<file path="config.mk">
export PLATFORM = ihp-sg13g2
export DESIGN_NAME = cont_sweep_monitor
export DESIGN_NICKNAME = d
export VERILOG_FILES = /design/src/rtl/cont_pkg.sv /design/src/rtl/sat_counter.sv /design/src/rtl/cont_sweep_monitor.sv
export SDC_FILE = /design/constraint.sdc
export NUM_CORES = 1
export LEC_CHECK = 0
export BUFFER_PORTS_ARGS = -buffer_cell sg13g2_buf_2
export CORE_MARGIN = 20
export CORE_UTILIZATION = 50
export CTS_CLUSTER_DIAMETER = 30
export DETAILED_ROUTE_END_ITERATION = 8
export PLACE_DENSITY = 0.76
export RECOVER_POWER = 25
export SYNTH_ARGS = -nofsm -noshare
export SYNTH_HDL_FRONTEND = slang
export SYNTH_SLANG_ARGS = --single-unit
export TNS_END_PERCENT = 50
</file>
<file path="constraint.sdc">
create_clock -name clk -period 1.1 [get_ports clk]
set_input_delay 0.165 -clock clk [delete_from_list [all_inputs] [get_ports clk]]
set_output_delay 0.165 -clock clk [all_outputs]
set_load 0.02 [all_outputs]
</file>
<file path="src/rtl/cont_pkg.sv">
// Shared definitions for the bouncing 4-bit counter and its sweep monitor.
package cont_pkg;

  localparam int         CNT_W   = 4;
  localparam logic [3:0] CNT_MAX = 4'd15;

  typedef enum logic [2:0] {
    START = 3'd0,
    UP    = 3'd1,
    TOP   = 3'd2,
    DOWN  = 3'd3,
    BOT   = 3'd4,
    ERR   = 3'd5
  } mon_state_t;

endpackage

</file>
<file path="src/rtl/sat_counter.sv">
// Saturating up-counter: increments on inc, holds at all-ones, clears on rst.
module sat_counter #(
  parameter int W = 8
) (
  input  logic         clk,
  input  logic         rst,
  input  logic         inc,
  output logic [W-1:0] cnt
);

  localparam logic [W-1:0] ONE = {{(W-1){1'b0}}, 1'b1};

  always_ff @(posedge clk or posedge rst) begin
    if (rst) begin
      cnt <= '0;
    end else if (inc && (cnt != '1)) begin
      cnt <= cnt + ONE;
    end
  end

endmodule

</file>
<file path="src/rtl/cont_sweep_monitor.sv">
// Checks the 0..MAX,MAX..0,0 sweep of the bouncing counter; all outputs registered (latency 1).
// Optional MON_RESYNC_EN: ERR returns to START on a sampled 0 (err_o stays sticky).
module cont_sweep_monitor
  import cont_pkg::*;
#(
  parameter int WIDTH   = CNT_W,
  parameter int SWEEP_W = 8
) (
  input  logic               clk,
  input  logic               rst,
  input  logic [WIDTH-1:0]   s_in,
  output logic               dir_o,
  output logic               peak_o,
  output logic               trough_o,
  output logic [SWEEP_W-1:0] sweep_cnt_o,
  output logic               lock_o,
  output logic               err_o
);

  localparam logic [WIDTH:0] MAX_X = {1'b0, {WIDTH{1'b1}}};
  localparam logic [WIDTH:0] ONE_X = {{WIDTH{1'b0}}, 1'b1};

  mon_state_t       state, state_n;
  logic [WIDTH-1:0] prev;
  logic [WIDTH:0]   s_x, prev_x;
  logic             up_ok, dn_ok, at_max, at_zero;
  logic             dir_n, peak_n, trough_n, inc;

  // One extra bit so prev+1 at MAX and prev-1 at 0 can never match a legal sample.
  assign s_x     = {1'b0, s_in};
  assign prev_x  = {1'b0, prev};
  assign up_ok   = (s_x == prev_x + ONE_X);
  assign dn_ok   = (s_x == prev_x - ONE_X);
  assign at_max  = (s_x == MAX_X);
  assign at_zero = (s_x == '0);

  always_comb begin
    state_n  = state;
    dir_n    = dir_o;
    peak_n   = 1'b0;
    trough_n = 1'b0;
    inc      = 1'b0;
    case (state)
      START: begin
        if (at_zero) begin
          state_n = START;
        end else if (s_x == ONE_X) begin
          state_n = UP;
          dir_n   = 1'b0;
        end else begin
          state_n = ERR;
        end
      end
      UP: begin
        if (!up_ok) begin
          state_n = ERR;
        end else if (at_max) begin
          state_n = TOP;
          peak_n  = 1'b1;
        end
      end
      TOP: begin
        if (at_max) begin
          state_n = DOWN;
          dir_n   = 1'b1;
        end else begin
          state_n = ERR;
        end
      end
      DOWN: begin
        if (!dn_ok) begin
          state_n = ERR;
        end else if (at_zero) begin
          state_n  = BOT;
          trough_n = 1'b1;
        end
      end
      BOT: begin
        if (at_zero) begin
          state_n = UP;
          dir_n   = 1'b0;
          inc     = 1'b1;
        end else begin
          state_n = ERR;
        end
      end
      ERR: begin
`ifdef MON_RESYNC_EN
        if (at_zero) state_n = START;
`endif
      end
      default: state_n = ERR;
    endcase
  end

  always_ff @(posedge clk or posedge rst) begin
    if (rst) begin
      state    <= START;
      prev     <= '0;
      dir_o    <= 1'b0;
      peak_o   <= 1'b0;
      trough_o <= 1'b0;
      lock_o   <= 1'b0;
      err_o    <= 1'b0;
    end else begin
      state    <= state_n;
      prev     <= s_in;
      dir_o    <= dir_n;
      peak_o   <= peak_n;
      trough_o <= trough_n;
      lock_o   <= (state_n == UP) || (state_n == TOP) ||
                  (state_n == DOWN) || (state_n == BOT);
      err_o    <= err_o | (state_n == ERR);
    end
  end

  sat_counter #(.W(SWEEP_W)) u_sweep_cnt (
    .clk (clk),
    .rst (rst),
    .inc (inc),
    .cnt (sweep_cnt_o)
  );

endmodule
</file>
<file path="ihp-sg13g2_excerpts/config.mk">
# From ihp-sg13g2/config.mk (excerpt)
# A value set with ?= is a default, which the design's own settings replace.
export DONT_USE_CELLS += \
sg13g2_lgcp_1 \
sg13g2_sighold \
sg13g2_slgcp_1 \
sg13g2_dfrbp_2
export IO_PLACER_V ?= Metal2
export IO_PLACER_H ?= Metal3
export CORE_MARGIN ?= 17.5
export PLACE_DENSITY ?= 0.65
export MIN_ROUTING_LAYER    ?= Metal2
export MAX_ROUTING_LAYER    ?= Metal5
</file>
<file path="ihp-sg13g2_excerpts/tech.lef">
# From ihp-sg13g2/lef/sg13g2_tech.lef (excerpt)
LAYER Metal2
  TYPE ROUTING ;
  DIRECTION VERTICAL ;
  PITCH 0.48 ;
  WIDTH 0.20 ;
END Metal2
LAYER Metal3
  TYPE ROUTING ;
  DIRECTION HORIZONTAL ;
  PITCH 0.42 ;
  WIDTH 0.20 ;
END Metal3
LAYER Metal4
  TYPE ROUTING ;
  DIRECTION VERTICAL ;
  PITCH 0.48 ;
  WIDTH 0.20 ;
END Metal4
LAYER Metal5
  TYPE ROUTING ;
  DIRECTION HORIZONTAL ;
  PITCH 0.42 ;
  WIDTH 0.20 ;
END Metal5
# From ihp-sg13g2/lef/sg13g2_stdcell.lef (excerpt)
SITE CoreSite
  CLASS CORE ;
  SIZE 0.48 BY 3.78 ;
END CoreSite
</file>
<file path="ihp-sg13g2_excerpts/setRC.tcl">
# From ihp-sg13g2/setRC.tcl (excerpt)
# kohm/um and pF/um, for estimates until the routed wires are extracted.
set_layer_rc -layer Metal2 -resistance 2.53519E-03 -capacitance 1.69121E-04
set_layer_rc -layer Metal3 -resistance 1.54329E-03 -capacitance 1.82832E-04
set_layer_rc -layer Metal4 -resistance 6.31424E-04 -capacitance 1.66454E-04
set_layer_rc -layer Metal5 -resistance 6.84051E-04 -capacitance 8.57431E-05
set_wire_rc -signal -resistance 2.07259E-03 -capacitance 1.73072E-04
set_wire_rc -clock -resistance 2.48603E-03 -capacitance 1.44812E-04
</file>
<file path="ihp-sg13g2_excerpts/cells.lib">
/* An excerpt, not the whole library; the values are those that the flow read. It holds, for a
   selection of cell families, the type with the most instances after synthesis. It also covers part
   of the worst setup path after synthesis. Some of that path's arcs have their delay table, with
   only the index points near the path's slews and loads. Where several tables fit an arc's edges,
   the slowest sets its delay; tables that set no delay on this path are left out. The other tables
   are samples, cut to their first index points. Everything else is left out. */
/* ihp-sg13g2/lib/sg13g2_stdcell_typ_1p20V_25C.lib */
library (sg13g2_stdcell_typ_1p20V_25C) {
  delay_model : table_lookup;
  capacitive_load_unit (1,pf);
  leakage_power_unit : "1pW";
  time_unit : "1ns";
  voltage_unit : "1V";
  nom_temperature : 25;
  nom_voltage : 1.2;
  operating_conditions (sg13g2_stdcell_typ_1p20V_25C) {
    process : 1;
    temperature : 25;
    voltage : 1.2;
  }
  lu_table_template (TIMING_DELAY_7x7ds1) {
    variable_1 : input_net_transition;
    variable_2 : total_output_net_capacitance;
  }
  power_lut_template (passive_POWER_7x1ds1) {
    variable_1 : input_transition_time;
  }
  cell (sg13g2_a21oi_2) {
    area : 14.5152;
    pin (Y) {
      direction : "output";
      function : "!((A1*A2)+B1)";
      timing () {
        related_pin : "B1";
        timing_sense : negative_unate;
        timing_type : combinational;
        when : "(A1 * !A2)";
        cell_rise (TIMING_DELAY_7x7ds1) {
          index_1 ("0.0966, 0.174, 0.3294");
          index_2 ("0.001, 0.0468");
          values ( \
            "0.0660543, 0.212434", \
            "0.0811689, 0.246335", \
            "0.101726, 0.305888" \
          );
        }
      }
    }
    pin (A1) {
      direction : "input";
      capacitance : 0.00581304;
    }
    pin (A2) {
      direction : "input";
      capacitance : 0.00608028;
    }
    pin (B1) {
      direction : "input";
      capacitance : 0.00564011;
    }
  }
  cell (sg13g2_and3_1) {
    area : 12.7008;
    pin (X) {
      direction : "output";
      function : "(A*B*C)";
      timing () {
        related_pin : "C";
        timing_sense : positive_unate;
        timing_type : combinational;
        cell_rise (TIMING_DELAY_7x7ds1) {
          index_1 ("0.0186, 0.0966");
          index_2 ("0.001, 0.0234, 0.039");
          values ( \
            "0.102966, 0.178324, 0.22243", \
            "0.132, 0.208011, 0.252019" \
          );
        }
      }
    }
    pin (A) {
      direction : "input";
      capacitance : 0.00253572;
    }
    pin (B) {
      direction : "input";
      capacitance : 0.00251441;
    }
    pin (C) {
      direction : "input";
      capacitance : 0.00252248;
    }
  }
  cell (sg13g2_dfrbpq_1) {
    area : 48.9888;
    cell_leakage_power : 510.516;
    pin (Q) {
      direction : "output";
      function : "IQ";
    }
    pin (CLK) {
      direction : "input";
      capacitance : 0.00276968;
      internal_power () {
        rise_power (passive_POWER_7x1ds1) {
          index_1 ("0.0186, 0.0966");
          values ( \
            "0.0110468, 0.0106605" \
          );
        }
      }
    }
    pin (D) {
      direction : "input";
      capacitance : 0.00141962;
    }
    pin (RESET_B) {
      direction : "input";
      capacitance : 0.00508666;
    }
    ff (IQ,IQN) {
      clear : "RESET_B'";
      clocked_on : "CLK";
      next_state : "D";
    }
  }
  cell (sg13g2_nand3_1) {
    area : 9.072;
    cell_leakage_power : 87.1848;
    pin (Y) {
      direction : "output";
      function : "!(A*B*C)";
    }
    pin (A) {
      direction : "input";
      capacitance : 0.00287977;
    }
    pin (B) {
      direction : "input";
      capacitance : 0.00300949;
    }
    pin (C) {
      direction : "input";
      capacitance : 0.00297917;
    }
  }
  cell (sg13g2_nor2_1) {
    area : 7.2576;
    cell_leakage_power : 82.9235;
    pin (Y) {
      direction : "output";
      function : "!(A+B)";
    }
    pin (A) {
      direction : "input";
      capacitance : 0.00304068;
    }
    pin (B) {
      direction : "input";
      capacitance : 0.00291906;
    }
  }
  cell (sg13g2_nor3_2) {
    area : 16.3296;
    pin (Y) {
      direction : "output";
      function : "!(A+B+C)";
      timing () {
        related_pin : "A";
        timing_sense : negative_unate;
        timing_type : combinational;
        cell_rise (TIMING_DELAY_7x7ds1) {
          index_1 ("0.0186, 0.0966");
          index_2 ("0.001, 0.0468");
          values ( \
            "0.0698204, 0.274513", \
            "0.0948904, 0.301871" \
          );
        }
      }
    }
    pin (A) {
      direction : "input";
      capacitance : 0.00575969;
    }
    pin (B) {
      direction : "input";
      capacitance : 0.0057518;
    }
    pin (C) {
      direction : "input";
      capacitance : 0.00557185;
    }
  }
  cell (sg13g2_xor2_1) {
    area : 14.5152;
    pin (X) {
      direction : "output";
      function : "(A^B)";
      timing () {
        related_pin : "B";
        timing_sense : positive_unate;
        timing_type : combinational;
        when : "!A";
        cell_rise (TIMING_DELAY_7x7ds1) {
          index_1 ("0.0186, 0.0966");
          index_2 ("0.001, 0.0234, 0.039");
          values ( \
            "0.0748588, 0.203347, 0.292217", \
            "0.106176, 0.236836, 0.326459" \
          );
        }
      }
    }
    pin (A) {
      direction : "input";
      capacitance : 0.00574527;
    }
    pin (B) {
      direction : "input";
      capacitance : 0.00513561;
    }
  }
}
</file>
==> Word level (Yosys, flattened, before mapping) <==
Index checks and enable logic that the tools add are counted.
{ "totals": {"elab_cells": 60, "in_bits": 6, "reg_bits": 20, "output_inout_bits": 13} }
{ "classes": {"reduce_logical": 8, "muxes": 21, "bitwise": 1, "n_eq_ne": 19, "n_addsub": 3} }
{ "ops": {"columns": ["cell", "count"], "rows": [
  ["$mux 3", 8],
  ["$pmux 3 s6", 1],
  ["$eq 3x2->1 const B", 4],
  ["$eq 3x3->1 const B", 4],
  ["$mux 1", 11],
  ["$eq 4x5->1", 2],
  ["$add 8x1->8 const B", 1],
  ["$ne 2x2->1 const B", 4],
  ["$ne 8x8->1 const B", 1],
  ["$eq 3x1->1 const B", 2],
  ["$add 4x1->5 const B", 1],
  ["$logic_not 5->1", 1],
  ["$reduce_and 5->1", 1],
  ["$sub 4x1->5 const B", 1],
  ["$eq 4x1->1 const B", 1],
  ["$eq 4x4->1 const B", 1],
  ["$logic_not 3->1", 1],
  ["$logic_or 1x1->1", 3],
  ["$pmux 1 s3", 1],
  ["$reduce_bool 3->1", 1],
  ["$logic_and 1x1->1", 1],
  ["$or 1x1->1", 1]
]} }

==> Longest topological paths before layout <==
{ "logic_depth": {"word_depth": 8, "ltp_mapped": 7, "depth_no_buf": 6} }

==> By module <==
Synthesis repeated with hierarchy kept, for this count alone.
{ "hier_totals": {"hier_cells": 126, "area_unflattened_um2": 2062.9} }
{ "by_module_without_submodules": {"columns": ["mod", "area_each_um2", "cells_each", "n_inst", "seq_area_each_um2"], "rows": [
  ["cont_sweep_monitor", 1378.9, 89, 1, 587.9],
  ["sat_counter", 684.0, 37, 1, 391.9]
]} }

==> Least setup slack after synthesis <==
Ideal clock, no wire load.
{ "synth_timing": {"path_type": "in2reg", "startpoint": "input s_in[2]", "endpoint": "register u_sweep_cnt.cnt[5]", "setup_time_ns": 0.125, "slack_ns": 0.008, "t_arrival_ns": 0.967, "stages": 6, "t_required_ns": 0.975, "path_buffers": 0, "cell_sequence": "nor3_2 nand4_1 a21oi_2 nor2b_2 and3_1 xor2_1"} }
{ "synth_via": {"elab_chain_cells": 4} }
{ "synth_rtl": {"columns": ["item", "line", "text"], "rows": [
  ["start: declaration", "cont_sweep_monitor.sv:11", "input logic [WIDTH-1:0] s_in,"],
  ["$logic_not 5->1", "cont_sweep_monitor.sv:35", "assign at_zero = (s_x == '0);"],
  ["$mux 1", "cont_sweep_monitor.sv:79", "if (at_zero) begin"],
  ["$mux 1", "cont_sweep_monitor.sv:43", "case (state)"],
  ["$logic_and 1x1->1", "sat_counter.sv:16", "end else if (inc && (cnt != '1)) begin"],
  ["end signal: assignment", "sat_counter.sv:17", "cnt <= cnt + ONE;"],
  ["end: declaration", "sat_counter.sv:8", "output logic [W-1:0] cnt"]
]} }
No other way between the ends.
A chain may end at the register's enable or synchronous reset.

==> Worst setup path in the final report <==
{ "layout_timing": {"startpoint": "register prev[2]", "endpoint": "register err_o"} }
{ "layout_via": {"elab_chain_cells": 6, "word_cells_on_any_way": 9, "classes_between": "2 x add/sub; 3 x eq/ne; 3 x mux; 1 x bitwise"} }
{ "layout_rtl": {"columns": ["item", "line", "text"], "rows": [
  ["start: declaration", "cont_sweep_monitor.sv:24", "logic [WIDTH-1:0] prev;"],
  ["start signal: assignment", "cont_sweep_monitor.sv:107", "prev <= s_in;"],
  ["$sub 4x1->5 or $add 4x1->5 (tied branches)", "cont_sweep_monitor.sv:33, cont_sweep_monitor.sv:32", null],
  ["$eq 4x5->1, on equally long branches", "cont_sweep_monitor.sv:33, cont_sweep_monitor.sv:32", null],
  ["$mux 3, on equally long branches", "cont_sweep_monitor.sv:71, cont_sweep_monitor.sv:55", null],
  ["$pmux 3 s6 (*)", "cont_sweep_monitor.sv:43", null],
  ["$eq 3x3->1 (*)", "cont_sweep_monitor.sv:113", "err_o <= err_o | (state_n == ERR);"],
  ["$or 1x1->1 (*)", "cont_sweep_monitor.sv:113", null],
  ["end signal: assignment", "cont_sweep_monitor.sv:113", null],
  ["end: declaration", "cont_sweep_monitor.sv:17", "output logic err_o"]
]} }
Every way passes the cells marked *; elsewhere a longest branch is shown, timed or not.

==> Cells and area after synthesis, for the excerpt's cell types <==
{ "synth_cell_usage": {"columns": ["cell_type", "count", "total_area_um2"], "rows": [
  ["dfrbpq_1", 20, 979.8],
  ["nor2_1", 15, 108.9],
  ["nand3_1", 8, 72.6],
  ["xor2_1", 6, 87.1],
  ["nor3_2", 1, 16.3],
  ["a21oi_2", 1, 14.5],
  ["and3_1", 1, 12.7],
  ["other types (21)", 71, 732.9],
  ["total", 123, 2024.8]
]} }

==> Worst setup path after synthesis, arc by arc <==
Ideal clock, no wire load.
{ "synth_path_start": {"path_type": "in2reg", "port_arrival_ns": 0.1650} }
{ "synth_path_arcs": {"columns": ["cell_type", "arc", "edges", "in_slew_ns", "load_cap_pF", "arc_delay_ns"], "rows": [
  ["nor3_2", "A -> Y", "fall -> rise", 0.0000, 0.0172, 0.1359],
  ["nand4_1", "C -> Y", "rise -> fall", 0.1409, 0.0084, 0.1764],
  ["a21oi_2", "B1 -> Y", "fall -> rise", 0.1348, 0.0141, 0.1182],
  ["nor2b_2", "B_N -> Y", "rise -> rise", 0.1002, 0.0104, 0.1455],
  ["and3_1", "C -> X", "rise -> rise", 0.0752, 0.0052, 0.1383],
  ["xor2_1", "B -> X", "rise -> rise", 0.0436, 0.0014, 0.0872]
]} }
{ "synth_path_end": {"t_arrival_ns": 0.9666, "t_required_ns": 0.9750, "slack_ns": 0.0084} }

==> qor.yml <==
global_routing:
  globalRoute.busiestLayer: "Metal2"
  grt.total_usage_pct: 5.16
  antenna_found_initial: 0
  grt-ovfl-total: 0
  grt_pass1_wl_um: 5980
  grt_use_metal4_pct: 0
  first_global_vias: 1015
  metal3_usage_pct: 7.91
  grt_max_degree: 9
  gr-usage-metal2_pct: 13.5
yosys:
  postSynthNetCount: 129
  synth_top_cell_area_share_pct: 48.4
  post_synth_instance_area_mm2: 0.00202
  yosys-top-cells-area: "dfrbpq_1 (48%), nor2_1 (5.4%), xor2_1 (4.3%)"
  post_synth_inst_count: 123
  yosys_register_bits: 20
  synth.lib_cells_used.distinct: 28
  syn-mean-instance-area_um2: 16.5
  synth_sequential_area_ratio_pct: 48.4
  synthesis.yosys.warnings: 1
  post-synth-top-count-cell: "dfrbpq_1"
  post_synth_most_frequent_cells: "dfrbpq_1 (20), nor2_1 (15), nand3_1 (8), o21ai_1 (8), and2_1 (7)"
  synth_top_area_cell: "dfrbpq_1"
  synth_ff_type: "dfrbpq_1"
pwr:
  combPwrFrac_pct: 8.8
  p_sw_share_pct: 16.2
  pwr_density_cell_mw_per_mm2: 524
  power_share_of_the_clock_group_pct: 17.6
  internal_power_of_the_cells_mw: 1.11
  vdd_drop_max_mv: 3.98
  power.net_switching_mw: 0.214
  power.static_leakage_nw: 96.7
  part_of_the_power_in_registers_pct: 73.6
critical_path:
  cell_breakdown_of_the_critical_path: "or2_2, o21ai_1, a221oi_1, a221oi_1, nor2_1, or3_1"
  critical_path.top_delay_family: "compound AO/OA/AOI/OAI gates"
  critical_path_class: "reg -> reg"
  slowest_delay_ns: 0.23
  cp_slowest_cell: "dfrbpq_2"
  r2r.worst_path.cells: 6
  most_frequent_cell_on_the_critical_path: "a221oi_1"
  setup.worst_path.start_class: "flop"
  crit-reg2reg-capture: "err_o$_DFF_PP0_"
  worst-endpoint-required_ns: 1.17
  reg2reg_launch_point: "prev[2]$_DFF_PP0_"
  cp_max_fo: 7
  worst_setup_path_end_kind: "flop"
  setup.reg_to_reg.worst_slack_ns: -0.02
  combined_buffer_and_inverter_count_along_the_critical_path: 0
  data_arrival_time_of_the_worst_path_ns: 1.19
route:
  postRouteWirelength_um: 3870
  firstDrtPassIters: 4
  drc: 0
  postRouteAntennaNets: 0
  route.vias.total: 1045
  drt-vias-per-instance: 5.81
  drt_first_iter_violations: 71
  wl_per_cell_um: 21.5
timing:
  normalized_max_slew_margin_pct: 90.9
  timing.final.ws_setup_ns: -0.0179
  timing.final.max_slew_violations: 0
  finalSetupTns_ns: -0.0179
  finalSetupViolCount: 1
  max_freq_mhz: 895
  max_fanout_violation_count: 0
  clock-skew-final_ns: 0.00958
  post_layout_min_period_ns: 1.12
  period_share_pct: 102
  timing_worst_slew_pin_value_ns: 0.228
  timing_hold_violations_final: 0
  unrepaired_setup_endpoints_after_global_routing: "true"
  finalHoldWorstSlack_ns: 0.137
final_layout:
  final_core_utilization_pct: 65.9
  design.final.nets: 188
  share_of_post_route_cells_with_drive_strength_above_1_pct: 21.7
  layout-area-overhead-vs-synth_pct: 24.6
  fill_cells: 193
  diodes: 0
min_path:
  whs_endpoint: "prev[2]$_DFF_PP0_"
  timing.hold.worst.class: "in -> reg"
  whs_path_depth: 1
  worst_hold_startpoint: "s_in[2]"
place:
  portBuffers: 18
  dp.final_hpwl_um: 2970
  place.gp.congestion: 0.493
cts:
  num_cts_buffers: 5
  clockBufferDepth: 2
  cts_tree: "built"
  ctsHtreeMaxLevel: 2
  clk_pin_slew_worst_paths_ns: 0.06
  cts.sink_count: 20
  worst_skew_pair.late_latency_ns: 0.18
  postCtsHoldBufs: 0
  ctsRootBufferMaster: "buf_2"
floorplan:
  floorplan.die.width_um: 104
  tapcell_cnt: 0
  floorplan.die_area_mm2: 0.0107
  std_cell_rows: 16
  io_pins: 19
  chipHeight_um: 104
  start_util_pct: 52.8
  core_region_area_mm2: 0.00383
outcome:
  violated_checks: "setup timing"
  run_status: "finished, violations left"
run:
  max_cap_violations: 0
==> power by group through the flow <==
stage	combinational [mW]	sequential (mW)	clock [mW]
final	0.117	0.974	0.232
after global routing	0.129	0.972	0.266
after CTS	0.105	0.970	0.243
after detailed placement	0.103	0.985	0
after global placement	0.0990	0.985	0
after floorplan	0.0608	0.985	0
==> worst register-to-register path, stage delays in order, from the launching register on <==
cell	delay, ns
dfrbpq_2	0.23
or2_2	0.15
o21ai_1	0.13
a221oi_1	0.11
a221oi_1	0.15
nor2_1	0.09
or3_1	0.13
==> per-stage QoR <==
step	cells	power [mW]	setup slack (ns)	cell area, um^2
finish	180	1.32	-0.0179	2520
global route	180	1.37	-0.0729	2520
CTS	174	1.32	-0.0168	2450
detailed placement	169	1.09	-0.153	2390
global placement	169	1.08	-0.0911	2390
floorplan	123	1.05	0.00841	2020
==> state kept, by name, summed over array words and instances (netlist names) <==
signal and flops:
dir_o 1, err_o 1, lock_o 1, peak_o 1
prev 4, state 3, trough_o 1, u_sweep_cnt.cnt 8
==> final cells by class <==
cell class	instances	area, um^2	share of cell area (%)
Multi-Input combinational cell	96	1030	40.6
Clock buffer	5	45.4	1.80
Timing Repair Buffer	54	439	17.4
Sequential cell	20	987	39.1
Inverter	5	27.2	1.08
==> timing repair <==
action / in CTS / in global routing
gates cloned: 0 / 0
endpoints found under the hold margin: 0 / 0
setup buffers: 0 / 7
pin swaps: 1 / 14
resized for setup: 2 / 8
endpoints found under the setup margin: 4 / 9
==> layout by cell type (no fill, tap or decap) <==
cell type,instances
xnor2_1,5
a221oi_1,3
nor2_2,2
nor2b_2,1
nand2b_1,4
buf_2,22
or3_1,2
inv_1,5
nand2b_2,1
a21oi_2,1
mux2_1,1
a21o_1,3
nor3_1,4
a21oi_1,4
o21ai_1,8
nor4_1,1
nand4_1,1
nand2_1,6
nor3_2,1
nor2b_1,5
nor2_1,13
xor2_1,6
a22oi_1,2
buf_8,1
buf_1,36
and3_1,1
dfrbpq_2,4
nand3_1,8
dfrbpq_1,16
nor4_2,3
and2_1,7
and4_2,1
or2_2,2
==> cell families after synthesis <==
family                    share of synthesized area, %
AOI/OAI and AO/OA                                 11.2
xor gates and xnor gates                          7.89
buffers and inverters                             3.23
DFF                                               48.4
muxes                                            0.896
and+or+nand+nor                                   28.4
==> worst max path at each step <==
stage	from	end	slack, ns	cells after the start
2_1_floorplan	s_in[2]	u_sweep_cnt.cnt[5]$_DFFE_PP0P_	0.008	6
3_3_place_gp	s_in[0]	lock_o$_DFF_PP0_	-0.09	8
3_5_place_dp	s_in[2]	lock_o$_DFF_PP0_	-0.15	7
4_1_cts	prev[0]$_DFF_PP0_	err_o$_DFF_PP0_	-0.02	6
5_1_grt	prev[2]$_DFF_PP0_	err_o$_DFF_PP0_	-0.07	6
6_report	prev[2]$_DFF_PP0_	err_o$_DFF_PP0_	-0.02	6
==> metal layers <==
metal	routed length [um]	up-vias
Metal1	-	558
Metal2	2120	456
Metal3	1600	31
Metal4	154	0
Metal5	0	-
Power figures use the tool's default switching activity.
